--- config.mk ---
export PLATFORM = asap7
export DESIGN_NAME = comparator_bist
export DESIGN_NICKNAME = d
export VERILOG_FILES = /design/src/rtl/comparator_bist_pkg.sv /design/src/rtl/comparator_golden.sv /design/src/rtl/comparator_bist.sv
export SDC_FILE = /design/constraint.sdc
export NUM_CORES = 1
export LEC_CHECK = 0
export ABC_AREA = 1
export BUFFER_PORTS_ARGS = -buffer_cell BUFx4_ASAP7_75t_R
export CAP_MARGIN = 20
export CORE_UTILIZATION = 59
export CORNER = BC
export CTS_BUF_LIST = BUFx8_ASAP7_75t_R
export DETAILED_ROUTE_END_ITERATION = 12
export PLACE_DENSITY = 0.9
export REMOVE_ABC_BUFFERS = 1
export SLEW_MARGIN = 20
export SYNTH_ARGS = -nofsm -noshare
export SYNTH_HDL_FRONTEND = slang
export SYNTH_SLANG_ARGS = --single-unit
--- constraint.sdc ---
# times in ps, capacitances in fF
create_clock -name clk -period 220 [get_ports clk]
set_clock_uncertainty 10 [all_clocks]
set_input_delay 0 -clock clk [delete_from_list [all_inputs] [get_ports clk]]
set_output_delay 0 -clock clk [all_outputs]
set_load 2 [all_outputs]
--- src/rtl/comparator_bist_pkg.sv ---
// ============================================================================
// Module   : comparator_bist_pkg
// Purpose  : Shared types and constants for the comparator BIST engine.
// Revision : 1.0 - initial release
// ============================================================================
`default_nettype none

package comparator_bist_pkg;

  typedef enum logic [1:0] {
    IDLE  = 2'd0,
    DRIVE = 2'd1,
    CHECK = 2'd2,
    DONE  = 2'd3
  } state_t;

  // Bit positions inside the 3-bit {gt, eq, lt} flag vector
  localparam int GT    = 2;
  localparam int EQ    = 1;
  localparam int LT    = 0;
  localparam int RES_W = 3;

  function automatic logic [RES_W-1:0] pack_flags(input logic gt, input logic eq,
                                                  input logic lt);
    logic [RES_W-1:0] flags;
    flags     = '0;
    flags[GT] = gt;
    flags[EQ] = eq;
    flags[LT] = lt;
    return flags;
  endfunction

endpackage

`default_nettype wire

--- src/rtl/comparator_golden.sv ---
// ============================================================================
// Module   : comparator_golden
// Purpose  : Combinational reference model giving the one-hot {gt, eq, lt}
//            result expected from a correct magnitude comparator.
// Revision : 1.0 - initial release
// ============================================================================
`default_nettype none

module comparator_golden
  import comparator_bist_pkg::*;
#(
  parameter int WIDTH = 2
) (
  input  logic [WIDTH-1:0] a,
  input  logic [WIDTH-1:0] b,
  output logic [RES_W-1:0] result
);

  always_comb begin
    result = pack_flags(a > b, a == b, a < b);
  end

endmodule

`default_nettype wire

--- src/rtl/comparator_bist.sv ---
// ============================================================================
// Module   : comparator_bist
// Purpose  : Exhaustive self-test sweep of a WIDTH-bit magnitude comparator;
//            reports pass/fail, a saturating error count and the first
//            failing vector. Optional macro COMPARATOR_BIST_STOP_ON_FAIL_EN
//            ends the sweep at the first mismatch.
// Revision : 1.0 - initial release
// ============================================================================
`default_nettype none

module comparator_bist
  import comparator_bist_pkg::*;
#(
  parameter int WIDTH     = 2,
  parameter int ERR_CNT_W = 8
) (
  input  logic                 clk,
  input  logic                 rst,
  input  logic                 start,
  output logic [WIDTH-1:0]     A,
  output logic [WIDTH-1:0]     B,
  input  logic                 AequalsB,
  input  logic                 AgreaterB,
  input  logic                 AlessB,
  output logic                 busy,
  output logic                 done,
  output logic                 pass,
  output logic [ERR_CNT_W-1:0] err_count,
  output logic [WIDTH-1:0]     first_fail_a,
  output logic [WIDTH-1:0]     first_fail_b
);

  localparam int                IDX_W    = 2 * WIDTH;
  localparam logic [IDX_W-1:0]  LAST_IDX = {IDX_W{1'b1}};
  localparam logic [ERR_CNT_W-1:0] ERR_MAX = {ERR_CNT_W{1'b1}};

`ifdef COMPARATOR_BIST_STOP_ON_FAIL_EN
  localparam bit STOP_ON_FAIL = 1'b1;
`else
  localparam bit STOP_ON_FAIL = 1'b0;
`endif

  state_t              state;
  state_t              state_next;
  logic [IDX_W-1:0]    idx;
  logic [RES_W-1:0]    expected;
  logic [RES_W-1:0]    observed;
  logic                mismatch;
  logic                clear;
  logic                advance;
  logic                finish;
  logic [ERR_CNT_W-1:0] err_q;
  logic [WIDTH-1:0]    ffa_q;
  logic [WIDTH-1:0]    ffb_q;
  logic                pass_q;

  // A is the outer loop (upper half of idx), B the inner loop
  assign A = idx[IDX_W-1:WIDTH];
  assign B = idx[WIDTH-1:0];

  comparator_golden #(
    .WIDTH (WIDTH)
  ) u_golden (
    .a      (A),
    .b      (B),
    .result (expected)
  );

  assign observed = pack_flags(AgreaterB, AequalsB, AlessB);
  assign mismatch = (observed != expected);

  always_ff @(posedge clk or posedge rst) begin
    if (rst) begin
      state <= IDLE;
    end else begin
      state <= state_next;
    end
  end

  always_comb begin
    state_next = state;
    clear      = 1'b0;
    advance    = 1'b0;
    finish     = 1'b0;
    case (state)
      IDLE, DONE: begin
        if (start) begin
          state_next = DRIVE;
          clear      = 1'b1;
        end
      end
      DRIVE: begin
        state_next = CHECK;
      end
      CHECK: begin
        if ((idx == LAST_IDX) || (STOP_ON_FAIL && mismatch)) begin
          state_next = DONE;
          finish     = 1'b1;
        end else begin
          state_next = DRIVE;
          advance    = 1'b1;
        end
      end
      default: begin
        state_next = IDLE;
      end
    endcase
  end

  always_ff @(posedge clk or posedge rst) begin
    if (rst) begin
      idx    <= '0;
      err_q  <= '0;
      ffa_q  <= '0;
      ffb_q  <= '0;
      pass_q <= 1'b0;
    end else if (clear) begin
      idx    <= '0;
      err_q  <= '0;
      ffa_q  <= '0;
      ffb_q  <= '0;
      pass_q <= 1'b0;
    end else if (state == CHECK) begin
      if (mismatch) begin
        if (err_q != ERR_MAX) begin
          err_q <= err_q + 1'b1;
        end
        if (err_q == '0) begin
          ffa_q <= A;
          ffb_q <= B;
        end
      end
      if (advance) begin
        idx <= idx + 1'b1;
      end
      if (finish) begin
        pass_q <= (err_q == '0) && !mismatch;
      end
    end
  end

  assign busy         = (state == DRIVE) || (state == CHECK);
  assign done         = (state == DONE);
  assign pass         = pass_q;
  assign err_count    = err_q;
  assign first_fail_a = ffa_q;
  assign first_fail_b = ffb_q;

endmodule

`default_nettype wire
Word-level counts from Yosys, hierarchy flattened. Cells that the tools add are included.

$add $sub $neg: 2. Order comparisons: 2. Equal/unequal tests: 8. Multiplexer cells: 27. Reductions and logical operators: 16.

Operators by type and width (count): $mux 8 (4); $mux 2 (10); $mux 4 (3); $reduce_bool 2->1 (6); $mux 1 (9); $add 8x1->8 const B (1); $logic_not 8->1 (1); $ne 8x8->1 const B (1); $pmux 2 s3 (1); $reduce_and 3->1 (2); $add 4x1->4 const B (1); $eq 2x2->1 const B (2); $eq 4x4->1 const B (1); $reduce_and 2->1 (2); $ne 3x3->1 (1); $eq 2x1->1 const B (1); $eq 2x2->1 (1); $gt 2x2->1 (1); $logic_not 2->1 (1); $lt 2x2->1 (1); $ne 2x2->1 const B (1); $reduce_or 2->1 (1); $logic_and 1x1->1 (1); $logic_not 1->1 (1); $logic_or 1x1->1 (1).

Bits in registers: 19. Input port bits: 6. Word-level logic and storage cells: 61.

Depth between registers and ports, before layout. Gate-level depths: netlist (run 1).

Depth in word-level cells: 7. Depth in mapped cells: 10. Mapped depth without buffers: 9.

Cells and area by module. A second synthesis (run 1) with hierarchy kept.

Cells, all modules: 165. Area total of the unflattened synthesis: 21.914 um^2.

Modules (own cells, without submodules): comparator_bist (times used 1, cells an instance 153, area each 20.820 um^2); comparator_golden (times used 1, cells an instance 12, area each 1.094 um^2).

Worst setup path before layout (run 1). No wires, ideal clock.

Kind: reg2reg. Start: register idx[0]. End: register err_q[6] (netlist: err_count[6]). Arrival: 181.5 ps. Data required time: 194.9 ps. Path slack: 13.5 ps. Stages on the path, launching flop included: 9. Clock period less this slack: 206.5 ps. Cell sequence: DFFASRHQNx1 > INVx3 > NAND2x1 > AOI21x1 > XOR2x2 > NOR2x2 > NAND2x2 > NAND3x1 > NAND2x1.

Word-level cells in the longest chain between the ends: 4. Elaborated cells between the ends (all ways): 6. Classes of those cells: order compare: 2; eq/ne: 2; reduce/logical: 2.

Ends and longest elaborated chain: start: declaration (line comparator_bist.sv:45) `logic [IDX_W-1:0] idx;`; start signal: assignment (line comparator_bist.sv:134) `idx <= idx + 1'b1;`; $lt 2x2->1 (tied with other cells) (line comparator_golden.sv:20) `result = pack_flags(a > b, a == b, a < b);`; $ne 3x3->1 * (line comparator_bist.sv:70) `assign mismatch = (observed != expected);`; $reduce_bool 2->1 (no source line) *; $reduce_and 3->1 (no source line) *; end signal: assignment (line comparator_bist.sv:126) `err_q <= err_q + 1'b1;`; end: declaration (line comparator_bist.sv:52) `logic [ERR_CNT_W-1:0] err_q;`.

Mark *: on every way between the ends. The rest lies on a longest branch, timed or not. A chain may end at the register's enable or synchronous reset.

Final worst setup path (run 1). Same ends and word-level chain as after synthesis.

==> flow_summary_export.csv, run 1 <==
group,metric,value,unit
run_status,outcome,"finished, final reports clean",
floorplanning,initial_core_util,62.6,%
floorplanning,core,36.9,um2
worst_setup_path,arrival_time_reported_for_the_critical_path_endpoint,222,ps
placement,post-place-ws,4.18,ps
logic_synthesis,ys_warn_count,1,
worst_setup_path,critPathBufInv,2,
worst_setup_path,cpMostUsedCell,"OAI21x1_ASAP7_75t_R",
timing,hold_viol,0,
global_routing,grt_util_m3,17.9,%
min_path,hold_path.class,"input pin to flop",
logic_synthesis,proportion_of_synthesized_chip_area_in_sequential_cells,31.2,%
worst_setup_path,timing.critical_path.cells,"INVx3, NOR2x1, OAI21x1, NOR2x1, INVx1, OAI21x1, NOR2x2, OAI21x1, NAND2x1",
timing,final_min_period,212,ps
placement,placement.cell_area,28.0,um2
detailed_routing,m4WireLength,31,um
floorplanning,fp.dieH,8.26,um
timing,hold_slack_final,1.01,ps
global_routing,grtUsageTotal,7.98,%
worst_setup_path,cell_at_the_slowest_stage_of_the_critical_path,"DFFASRHQNx1_ASAP7_75t_R",
worst_setup_path,setup.worst_path.start_class,"flop",
detailed_routing,wire_per_inst,1.47,um
timing,tightest_slew,118,ps
timing,tns,0,ps
clock_tree,max-clock-path-buffers,2,
logic_synthesis,syn_inst,182,
detailed_routing,routed_wl,418,um
placement,port-buffer-count,24,
finish,syn_to_final_growth,26.5,%
finish,layout_commonest_cell,"NAND2x1_ASAP7_75t_R",
detailed_routing,ant_nets,0,
logic_synthesis,syn_area,23.1,um2
detailed_routing,vias_per_cell,5.87,
placement,dp.final_hpwl,330,um
global_routing,gr-max-usage-layer,"M3",
floorplanning,die_area,68.2,um2
global_routing,grt_first_pass_wirelength,698,um
global_routing,grt_remaining_overflow,0,
logic_synthesis,number_of_synthesized_register_bits,19,
finish,layout_common_cells,"NAND2x1_ASAP7_75t_R (32), INVx1_ASAP7_75t_R (28), BUFx4_ASAP7_75t_R (24), NOR2x1_ASAP7_75t_R (20)",
clock_tree,cts_htree_levels,1,
detailed_routing,dr.first_iter.drc_count,21,
logic_synthesis,post_synth.cell_area_avg,0.127,um2
timing,final.setup.worst_slack,8.21,ps
worst_setup_path,worst_setup_path_end_kind,"flop",
worst_setup_path,longest_individual_stage_delay_on_the_worst_path,51,ps
power_and_ir_drop,power_frac_comb,71.1,%
finish,post_route_cells_drive_above_1_share,27.8,%
detailed_routing,route.detailed.drc,0,
power_and_ir_drop,ir_drop,14000,uV
power_and_ir_drop,power-per-cell-area,43200,mW/mm2
floorplanning,boundaryPins,25,
worst_setup_path,worstSetupPathType,"flop to flop",
detailed_routing,detail_route.wirelength.m2,151,um
timing,final_min_period_over_clock_period,96.3,%
timing,max-slew-margin-rel,63.1,%
floorplanning,floorplan.rows,22,
global_routing,grt_start_max_net_pins,20,
clock_tree,clock_latency,34,ps
clock_tree,clock_tree.root_cell,"BUFx8_ASAP7_75t_R",
power_and_ir_drop,internal-power,639,uW
timing,slew_viols_final,0,
global_routing,grt_util_m2,16.2,%
detailed_routing,drt-pass1-iter-count,2,
power_and_ir_drop,leakage_power,0.0164,uW
run,timing.max_cap.violations,0,
global_routing,global_route.usage.m4,2.27,%
finish,antenna_cells,0,
clock_tree,number_of_buffers_inserted_during_clock_tree_synthesis,3,
power_and_ir_drop,design_power_total,1260,uW
placement,gpl.final_weighted_congestion,0.481,
detailed_routing,detail_route_m3_wl,223,um
detailed_routing,via_count,1673,
clock_tree,tritoncts,"built",
timing,max_freq,4.72,GHz
floorplanning,die_w,8.26,um
worst_setup_path,critPathRequiredTime,230,ps
logic_synthesis,synth.lib_cells_used.distinct,27,
worst_setup_path,cp_top_family,"simple AND/OR/NAND/NOR gates",
clock_tree,numClockSinks,19,
power_and_ir_drop,sequentialPowerShare,20.5,%
finish,layout.nets,248,
worst_setup_path,worst-path-max-fanout,8,
global_routing,grt_pass1_vias,1657,
power_and_ir_drop,clock_power_share,8.4,%
clock_tree,clk_pin_slew,12,ps
finish,finalInstanceArea,29.2,um2
timing,rsz0062_at_grt,"false",
power_and_ir_drop,p_switching,623,uW
power_and_ir_drop,sw_frac_of_total,49.4,%
timing,final-setup-viol-count,0,
flip-flops by register name (all words and copies together), names as in the netlist:
signal	flops
pass	1
state	2
first_fail_b	2
first_fail_a	2
err_count	8
idx	4
metrics by stage:
| step | util, % | instances |
|---|---|---|
| after floorplan | - | 195 |
| after global placement | 75.9 | 274 |
| after detailed placement | 75.9 | 274 |
| after CTS | 78.2 | 282 |
| after global routing | 79.2 | 285 |
| final | 79.2 | 285 |
logic make-up after synthesis:
family          count (synthesis)  synth area share [%]
compound gates                 34                  16.5
xor+xnor                        5                  3.47
buf+inv                        39                  10.2
flops                          19                  31.2
other cells                     1                 0.189
simple gates                   84                  38.5
layer usage:
metal / part of all wire, % / up-vias
M1: - / 665
M2: 36 / 895
M3: 53 / 93
M4: 7.4 / 20
M5: 2.9 / 0
M6: 0 / 0
M7: 0 / -
worst paths after layout:
| check | from | to | slack [ps] | cells past startpoint |
|---|---|---|---|---|
| max | idx[0] | err_count[6] | 8 | 9 |
| min reg2reg | pass | pass | 30 | 1 |
| max in group asynchronous | rst | err_count[7] | 180 | 3 |
| min in group asynchronous | rst | first_fail_b[0] | 1 | 3 |
| max reg2reg | idx[0] | err_count[6] | 8 | 9 |
| min | start | state[1] | 1 | 5 |
final cells by class:
| class | count | area (um2) |
|---|---|---|
| inverters | 34 | 1.75 |
| well taps | 44 | 1.28 |
| clock inverters | 1 | 0.0437 |
| fillers | 188 | 7.65 |
| clock buffers | 3 | 0.525 |
| tie cells | 19 | 0.831 |
| flip-flops and latches | 19 | 7.20 |
| multi-input cells | 124 | 13.7 |
| repair buffers | 41 | 3.94 |
synthesized netlist by cell type:
master,number,area share (%)
NAND3x1_ASAP7_75t_R,11,7.6
NOR3x1_ASAP7_75t_R,5,3.5
INVx4_ASAP7_75t_R,1,0.38
OAI22x1_ASAP7_75t_R,1,0.63
BUFx2_ASAP7_75t_R,1,0.32
NAND2x1_ASAP7_75t_R,32,12
TIEHIx1_ASAP7_75t_R,1,0.19
AND2x2_ASAP7_75t_R,4,1.5
NAND2x2_ASAP7_75t_R,2,1.3
INVx5_ASAP7_75t_R,1,0.44
AOI21x1_ASAP7_75t_R,8,4.0
AO21x1_ASAP7_75t_R,7,2.6
INVx6_ASAP7_75t_R,1,0.50
OAI21x1_ASAP7_75t_R,17,8.6
BUFx6f_ASAP7_75t_R,3,1.9
INVx1_ASAP7_75t_R,27,5.1
AND3x1_ASAP7_75t_R,4,1.5
NOR2x1_ASAP7_75t_R,20,7.6
AND4x1_ASAP7_75t_R,2,0.88
INVx2_ASAP7_75t_R,2,0.50
AOI22x1_ASAP7_75t_R,1,0.63
XNOR2x2_ASAP7_75t_R,2,1.4
BUFx3_ASAP7_75t_R,1,0.38
INVx3_ASAP7_75t_R,2,0.63
XOR2x2_ASAP7_75t_R,3,2.1
DFFASRHQNx1_ASAP7_75t_R,19,31
NOR2x2_ASAP7_75t_R,4,2.5
tightest hold or removal path: stages:
cell and delay [ps]:
BUFx2_ASAP7_75t_R 10, BUFx4_ASAP7_75t_R 16, BUFx2_ASAP7_75t_R 13, AO21x1_ASAP7_75t_R 13, OAI21x1_ASAP7_75t_R 5
repair_timing:
item                                    in CTS  in global routing
hold endpoints to repair                    21                  0
setup buffers                                0                  2
endpoints found under the setup margin       0                  8
hold buffers                                 4                  0
resized for setup                            0                  1
power groups by stage:
stage | Sequential, uW | Combinational, uW | Clock, uW
after floorplan | 285 | 632 | 0
after global placement | 267 | 847 | 0
after detailed placement | 269 | 857 | 0
after CTS | 266 | 865 | 106
after global routing | 262 | 935 | 110
final | 258 | 898 | 106
(Power assumes the default switching activity.)
==> inputs of run 2 (changes only) <==
--- a/config.mk
+++ b/config.mk
@@ -6,11 +6,13 @@
 export NUM_CORES = 1
 export LEC_CHECK = 0
 export ABC_AREA = 1
-export BUFFER_PORTS_ARGS = -buffer_cell BUFx4_ASAP7_75t_R
+export BUFFER_PORTS_ARGS = -buffer_cell BUFx2_ASAP7_75t_R
 export CAP_MARGIN = 20
+export CORE_MARGIN = 1
 export CORE_UTILIZATION = 59
 export CORNER = BC
 export CTS_BUF_LIST = BUFx8_ASAP7_75t_R
+export CTS_CLUSTER_DIAMETER = 30
 export DETAILED_ROUTE_END_ITERATION = 12
 export PLACE_DENSITY = 0.9
 export REMOVE_ABC_BUFFERS = 1
==> run 2 against run 1 <==
Compared with the run above:
- largest power group unchanged
- non-clock buffer count unchanged
- via count down 0.72%
- combinational power down 8.8%
==> flow_summary_export.csv, run 2 (synthesized netlist as in run 1, its figures left out) <==
group,metric,value,unit
run_status,outcome,"finished, final reports clean",
min_path,worstHoldPathCells,6,
floorplanning,fp.dieH,8.26,um
finish,max_ffs_per_register,8,
timing,max-slew-margin-rel,63.4,%
timing,tns,0,ps
finish,layout_commonest_cell,"NAND2x1_ASAP7_75t_R",
worst_setup_path,setup.worst_path.start_class,"flop",
global_routing,grt_first_pass_wirelength,675,um
clock_tree,cts_hold_buffers,6,
power_and_ir_drop,ir_drop,12700,uV
detailed_routing,wire_per_inst,1.43,um
placement,placed_cells,274,
min_path,hold_path.class,"input pin to flop",
clock_tree,cts_repair_resize_count,0,
finish,finalNonFillerCells,284,
run,timing.max_cap.violations,0,
floorplanning,floorplan.rows,22,
floorplanning,initial_core_util,62.6,%
timing,hold_viol,0,
timing,max_freq,4.69,GHz
timing,final_min_period,213,ps
clock_tree,number_of_buffers_inserted_during_clock_tree_synthesis,3,
global_routing,global_route.usage.m4,2.09,%
worst_setup_path,reg2reg_from,"idx[2]",
finish,antenna_cells,0,
clock_tree,tritoncts,"built",
clock_tree,max-clock-path-buffers,2,
timing,final_min_period_over_clock_period,96.9,%
global_routing,grt_pass1_vias,1585,
clock_tree,clock_latency,34,ps
global_routing,grt_remaining_overflow,0,
placement,gpl.final_weighted_congestion,0.473,
worst_setup_path,worst_setup_path_end_kind,"flop",
worst_setup_path,critPathRequiredTime,231,ps
clock_tree,cts_htree_levels,1,
detailed_routing,route.detailed.drc,0,
worst_setup_path,timing.reg2reg.setup_slack,7,ps
timing,rsz0062_at_grt,"false",
placement,port-buffer-count,24,
detailed_routing,drt-pass1-iter-count,2,
placement,dp.final_hpwl,309,um
clock_tree,post-cts-setup-buffers,0,
detailed_routing,via_count,1661,
clock_tree,clock_tree.root_cell,"BUFx8_ASAP7_75t_R",
detailed_routing,routed_wl,405,um
finish,layout.nets,247,
timing,hold_slack_final,6.00,ps
finish,fillers,195,
worst_setup_path,worst-path-max-fanout,9,
global_routing,grt_start_max_net_pins,20,
worst_setup_path,rr_worst_depth,7,
floorplanning,die_area,68.2,um2
finish,syn_to_final_growth,22.5,%
timing,tightest_slew,117,ps
clock_tree,numClockSinks,19,
worst_setup_path,r2r-end,"err_count[6]",
detailed_routing,ant_nets,0,
worst_setup_path,worstSetupPathType,"flop to flop",
floorplanning,die_w,8.26,um
global_routing,grtUsageTotal,7.72,%
global_routing,grt_util_m2,16.7,%
timing,final-setup-viol-count,0,
min_path,hp-start,"AequalsB",
detailed_routing,dr.first_iter.drc_count,23,
power_and_ir_drop,leakage_power,0.0153,uW
timing,slew_viols_final,0,
floorplanning,boundaryPins,25,
finish,post_route_cells_drive_above_1_share,27.5,%
min_path,hold-path-endpoint,"first_fail_a[1]",
finish,finish.utilization,76.7,%
global_routing,gr-max-usage-layer,"M2",
global_routing,grt_util_m3,16.2,%
finish,layout_common_cells,"NAND2x1_ASAP7_75t_R (32), BUFx2_ASAP7_75t_R (30), INVx1_ASAP7_75t_R (28), NOR2x1_ASAP7_75t_R (20)",
clock_tree,clk_pin_slew,11,ps
power_and_ir_drop,design_power_total,1190,uW
floorplanning,core,36.9,um2
detailed_routing,vias_per_cell,5.85,
worst_setup_path,arrival_time_reported_for_the_critical_path_endpoint,224,ps
power_and_ir_drop,power-per-cell-area,42100,mW/mm2
==> run 2: cell types whose count changed in the layout (fill, tap and decap cells not counted) <==
cell,before,now
BUFx2_ASAP7_75t_R,4,30
BUFx4_ASAP7_75t_R,24,0
BUFx3_ASAP7_75t_R,12,11
BUFx6f_ASAP7_75t_R,1,0
NAND2x2_ASAP7_75t_R,3,2
==> run 2: worst max-delay path by stage <==
stage,startpoint,to,slack [ps],depth (start not counted)
after detailed placement,idx[1],err_count[6],10,8
after global placement,idx[3],err_count[5],12,9
after floorplan,state[0],err_count[6],-16,7
after global routing,idx[1],err_count[7],1,8
final,idx[2],err_count[6],7,7
after CTS,idx[1],err_count[7],8,8
==> run 2: final cells by class <==
cell class / count / area [um2] / share of cell area (%)
inverter: 34 / 1.75 / 6.18
clock inverter: 1 / 0.0437 / 0.155
tie: 19 / 0.831 / 2.94
sequential: 19 / 7.20 / 25.5
multi-input combinational: 123 / 13.5 / 47.8
timing repair buffer: 41 / 3.15 / 11.1
clock buffer: 3 / 0.525 / 1.85
tap: 44 / 1.28 / 4.53
==> run 2: layer usage <==
metal / share of wire, % / routed length [um]
M6: 0 / 0
M2: 38 / 155
M7: 0 / 0
M4: 6.4 / 26
M5: 3.7 / 15
M3: 51 / 207
==> run 2: report_power, final <==
part           internal (uW)  switching (uW)
logic                    317             502
registers                205            61.8
clock network           63.0            43.7
==> run 2: per-stage QoR <==
stage | area, um2 | setup WS (ps)
4_1_cts | 28.3 | 8.06
5_1_grt | 28.3 | 1.38
3_3_place_gp | 27.3 | 11.9
6_report | 28.3 | 6.73
2_1_floorplan | 23.3 | -16.4
3_5_place_dp | 27.3 | 10.3
==> run 2: worst max-delay path, cell delays in order (launching register included) <==
cell and delay, ps:
DFFASRHQNx1_ASAP7_75t_R 60, NAND2x1_ASAP7_75t_R 25, AOI21x1_ASAP7_75t_R 15, XOR2x2_ASAP7_75t_R 29, NOR2x2_ASAP7_75t_R 10, NAND2x2_ASAP7_75t_R 26
NAND3x1_ASAP7_75t_R 12, NAND2x1_ASAP7_75t_R 10
==> inputs of run 3 (changes only) <==
--- a/config.mk
+++ b/config.mk
@@ -6,7 +6,7 @@
 export NUM_CORES = 1
 export LEC_CHECK = 0
 export ABC_AREA = 1
-export BUFFER_PORTS_ARGS = -buffer_cell BUFx2_ASAP7_75t_R
+export BUFFER_PORTS_ARGS = -buffer_cell BUFx4_ASAP7_75t_R
 export CAP_MARGIN = 20
 export CORE_MARGIN = 1
 export CORE_UTILIZATION = 59
@@ -16,6 +16,7 @@
 export DETAILED_ROUTE_END_ITERATION = 12
 export PLACE_DENSITY = 0.9
 export REMOVE_ABC_BUFFERS = 1
+export SETUP_SLACK_MARGIN = 40.0
 export SLEW_MARGIN = 20
 export SYNTH_ARGS = -nofsm -noshare
 export SYNTH_HDL_FRONTEND = slang
==> run 3 against run 2 <==
Compared with the run above:
- via count up 11%
- maximum frequency up 4.3%
- critical path type unchanged
- flip-flop and latch count did not move
- sequential share of layout area fell by 2.0 points
- the flow now finishes with violations (negative hold slack)
- critical endpoint unchanged
- critical path depth is 2 higher
- wire length rose by 27%
- count of clock-buffer cells in the layout stayed put
==> flow_summary_export.csv, run 3 (synthesized netlist as in run 1, its figures left out) <==
group,metric,value,unit
floorplanning,die_w,8.26,um
worst_setup_path,worst-path-max-fanout,8,
timing,hold_slack_final,-0.147,ps
clock_tree,number_of_buffers_inserted_during_clock_tree_synthesis,3,
clock_tree,numClockSinks,19,
clock_tree,clk_pin_slew,12,ps
worst_setup_path,worst_setup_path_end_kind,"flop",
power_and_ir_drop,leakage_power,0.0179,uW
finish,post_route_cells_drive_above_1_share,33.9,%
worst_setup_path,worstSetupPathType,"flop to flop",
finish,layout.nets,261,
timing,tightest_slew,117,ps
global_routing,grt_start_max_net_pins,20,
power_and_ir_drop,ir_drop,14200,uV
worst_setup_path,arrival_time_reported_for_the_critical_path_endpoint,215,ps
finish,max_ffs_per_register,8,
worst_setup_path,critical_path_capture_point,"err_count[6]",
run,timing.max_cap.violations,0,
clock_tree,cts_htree_levels,1,
detailed_routing,drt-pass1-iter-count,2,
clock_tree,clock_latency,34,ps
finish,syn_to_final_growth,33.2,%
placement,gpl.final_weighted_congestion,0.481,
global_routing,grtUsageTotal,9.45,%
floorplanning,core,36.9,um2
timing,slew_viols_final,0,
floorplanning,die_area,68.2,um2
timing,max-slew-margin-rel,63.3,%
timing,hold_viol,3,
finish,antenna_cells,0,
global_routing,grt_pass1_vias,1756,
placement,dp.final_hpwl,330,um
global_routing,grt_first_pass_wirelength,812,um
worst_setup_path,timing.reg2reg.setup_slack,16,ps
floorplanning,initial_core_util,62.6,%
timing,final_min_period_over_clock_period,92.9,%
power_and_ir_drop,power-per-cell-area,44700,mW/mm2
detailed_routing,vias_per_cell,6.20,
clock_tree,max-clock-path-buffers,2,
global_routing,grt_remaining_overflow,0,
min_path,hold_path.class,"input pin to asynchronous set/reset pin",
finish,finish.utilization,83.4,%
detailed_routing,via_count,1848,
detailed_routing,routed_wl,513,um
timing,final-setup-viol-count,0,
placement,port-buffer-count,24,
worst_setup_path,setup.worst_path.start_class,"flop",
floorplanning,boundaryPins,25,
detailed_routing,wire_per_inst,1.72,um
detailed_routing,route.detailed.drc,0,
finish,layout_common_cells,"NAND2x1_ASAP7_75t_R (29), INVx1_ASAP7_75t_R (28), BUFx4_ASAP7_75t_R (24), BUFx3_ASAP7_75t_R (24)",
worst_setup_path,r2r-end,"err_count[6]",
worst_setup_path,critPathLaunch,"idx[1]",
run_status,outcome,"finished with violations",
floorplanning,floorplan.rows,22,
timing,rsz0062_at_grt,"true",
clock_tree,clock_tree.root_cell,"BUFx8_ASAP7_75t_R",
finish,layout_commonest_cell,"NAND2x1_ASAP7_75t_R",
timing,max_freq,4.89,GHz
clock_tree,tritoncts,"built",
detailed_routing,dr.first_iter.drc_count,27,
finish,fillers,162,
floorplanning,fp.dieH,8.26,um
detailed_routing,ant_nets,0,
worst_setup_path,critPathRequiredTime,230,ps
run_status,failed_checks,"negative hold slack",
worst_setup_path,rr_worst_depth,9,
worst_setup_path,reg2reg_from,"idx[1]",
timing,final_min_period,204,ps
## run 3: cell types whose count changed in the layout (fill, tap and decap cells not counted), moves of 3 or more
cell and delta:
BUFx2_ASAP7_75t_R -26, BUFx4_ASAP7_75t_R +24, BUFx3_ASAP7_75t_R +13, NAND2x2_ASAP7_75t_R +4, NAND2x1_ASAP7_75t_R -3
## run 3: what timing repair did
item,CTS,global route
endpoints found under the setup margin,16,16
endpoints found under the hold margin,21,0
pin swaps,11,17
resized for setup,6,4
gates cloned,1,0
setup buffers,10,5
hold buffers,4,0
## run 3: area by class of cell
cell class	instances	area, um2	share of cell area, %
Tap cell	44	1.28	4.17
Inverter	34	1.76	5.73
Sequential cell	19	7.20	23.4
Timing Repair Buffer	54	5.10	16.6
Multi-Input combinational cell	124	14.0	45.6
Tie cell	19	0.831	2.70
Clock buffer	3	0.525	1.71
Clock inverter	1	0.0437	0.142
## run 3: critical path, cell delays in order, from the launching register on
cell and delay [ps]:
DFFASRHQNx1_ASAP7_75t_R 53, INVx5_ASAP7_75t_R 12, NOR2x2_ASAP7_75t_R 12, OAI21x1_ASAP7_75t_R 13, NOR2x1_ASAP7_75t_R 13, INVx1_ASAP7_75t_R 11
OAI21x1_ASAP7_75t_R 15, NOR2x2_ASAP7_75t_R 22, OAI21x1_ASAP7_75t_R 12, NAND2x1_ASAP7_75t_R 11
## run 3: layer usage
metal  up-vias  track usage, %  wire length, um
M7           -               0                0
M2         992            19.7              167
M4          18            2.03               50
M3         147            21.7              284
M1         691               -                -
M6           0               0                0
M5           0            1.93               12
## run 3: metrics by stage
step           area (um2)  TNS (ps)  std cells  setup WS, ps  power [uW]
2_1_floorplan        23.3      -128        195         -16.4         917
3_3_place_gp         28.0         0        274          8.85        1110
3_5_place_dp         28.0         0        274          4.18        1130
4_1_cts              30.2         0        293          20.5        1320
5_1_grt              30.8         0        298          13.7        1420
6_report             30.8         0        298          15.5        1370
## run 3: worst min path at each step
stage                      end  cells after the start
5_1_grt               state[1]                      5
6_report       first_fail_b[0]                      3
3_3_place_gp          state[0]                      2
2_1_floorplan         state[0]                      1
4_1_cts               state[1]                      5
3_5_place_dp          state[0]                      2
## run 3: power by group
group          internal [uW]  total (uW)  switching, uW
Clock                   62.9         107           43.6
Combinational            435        1010            574
Sequential               205         259           53.9
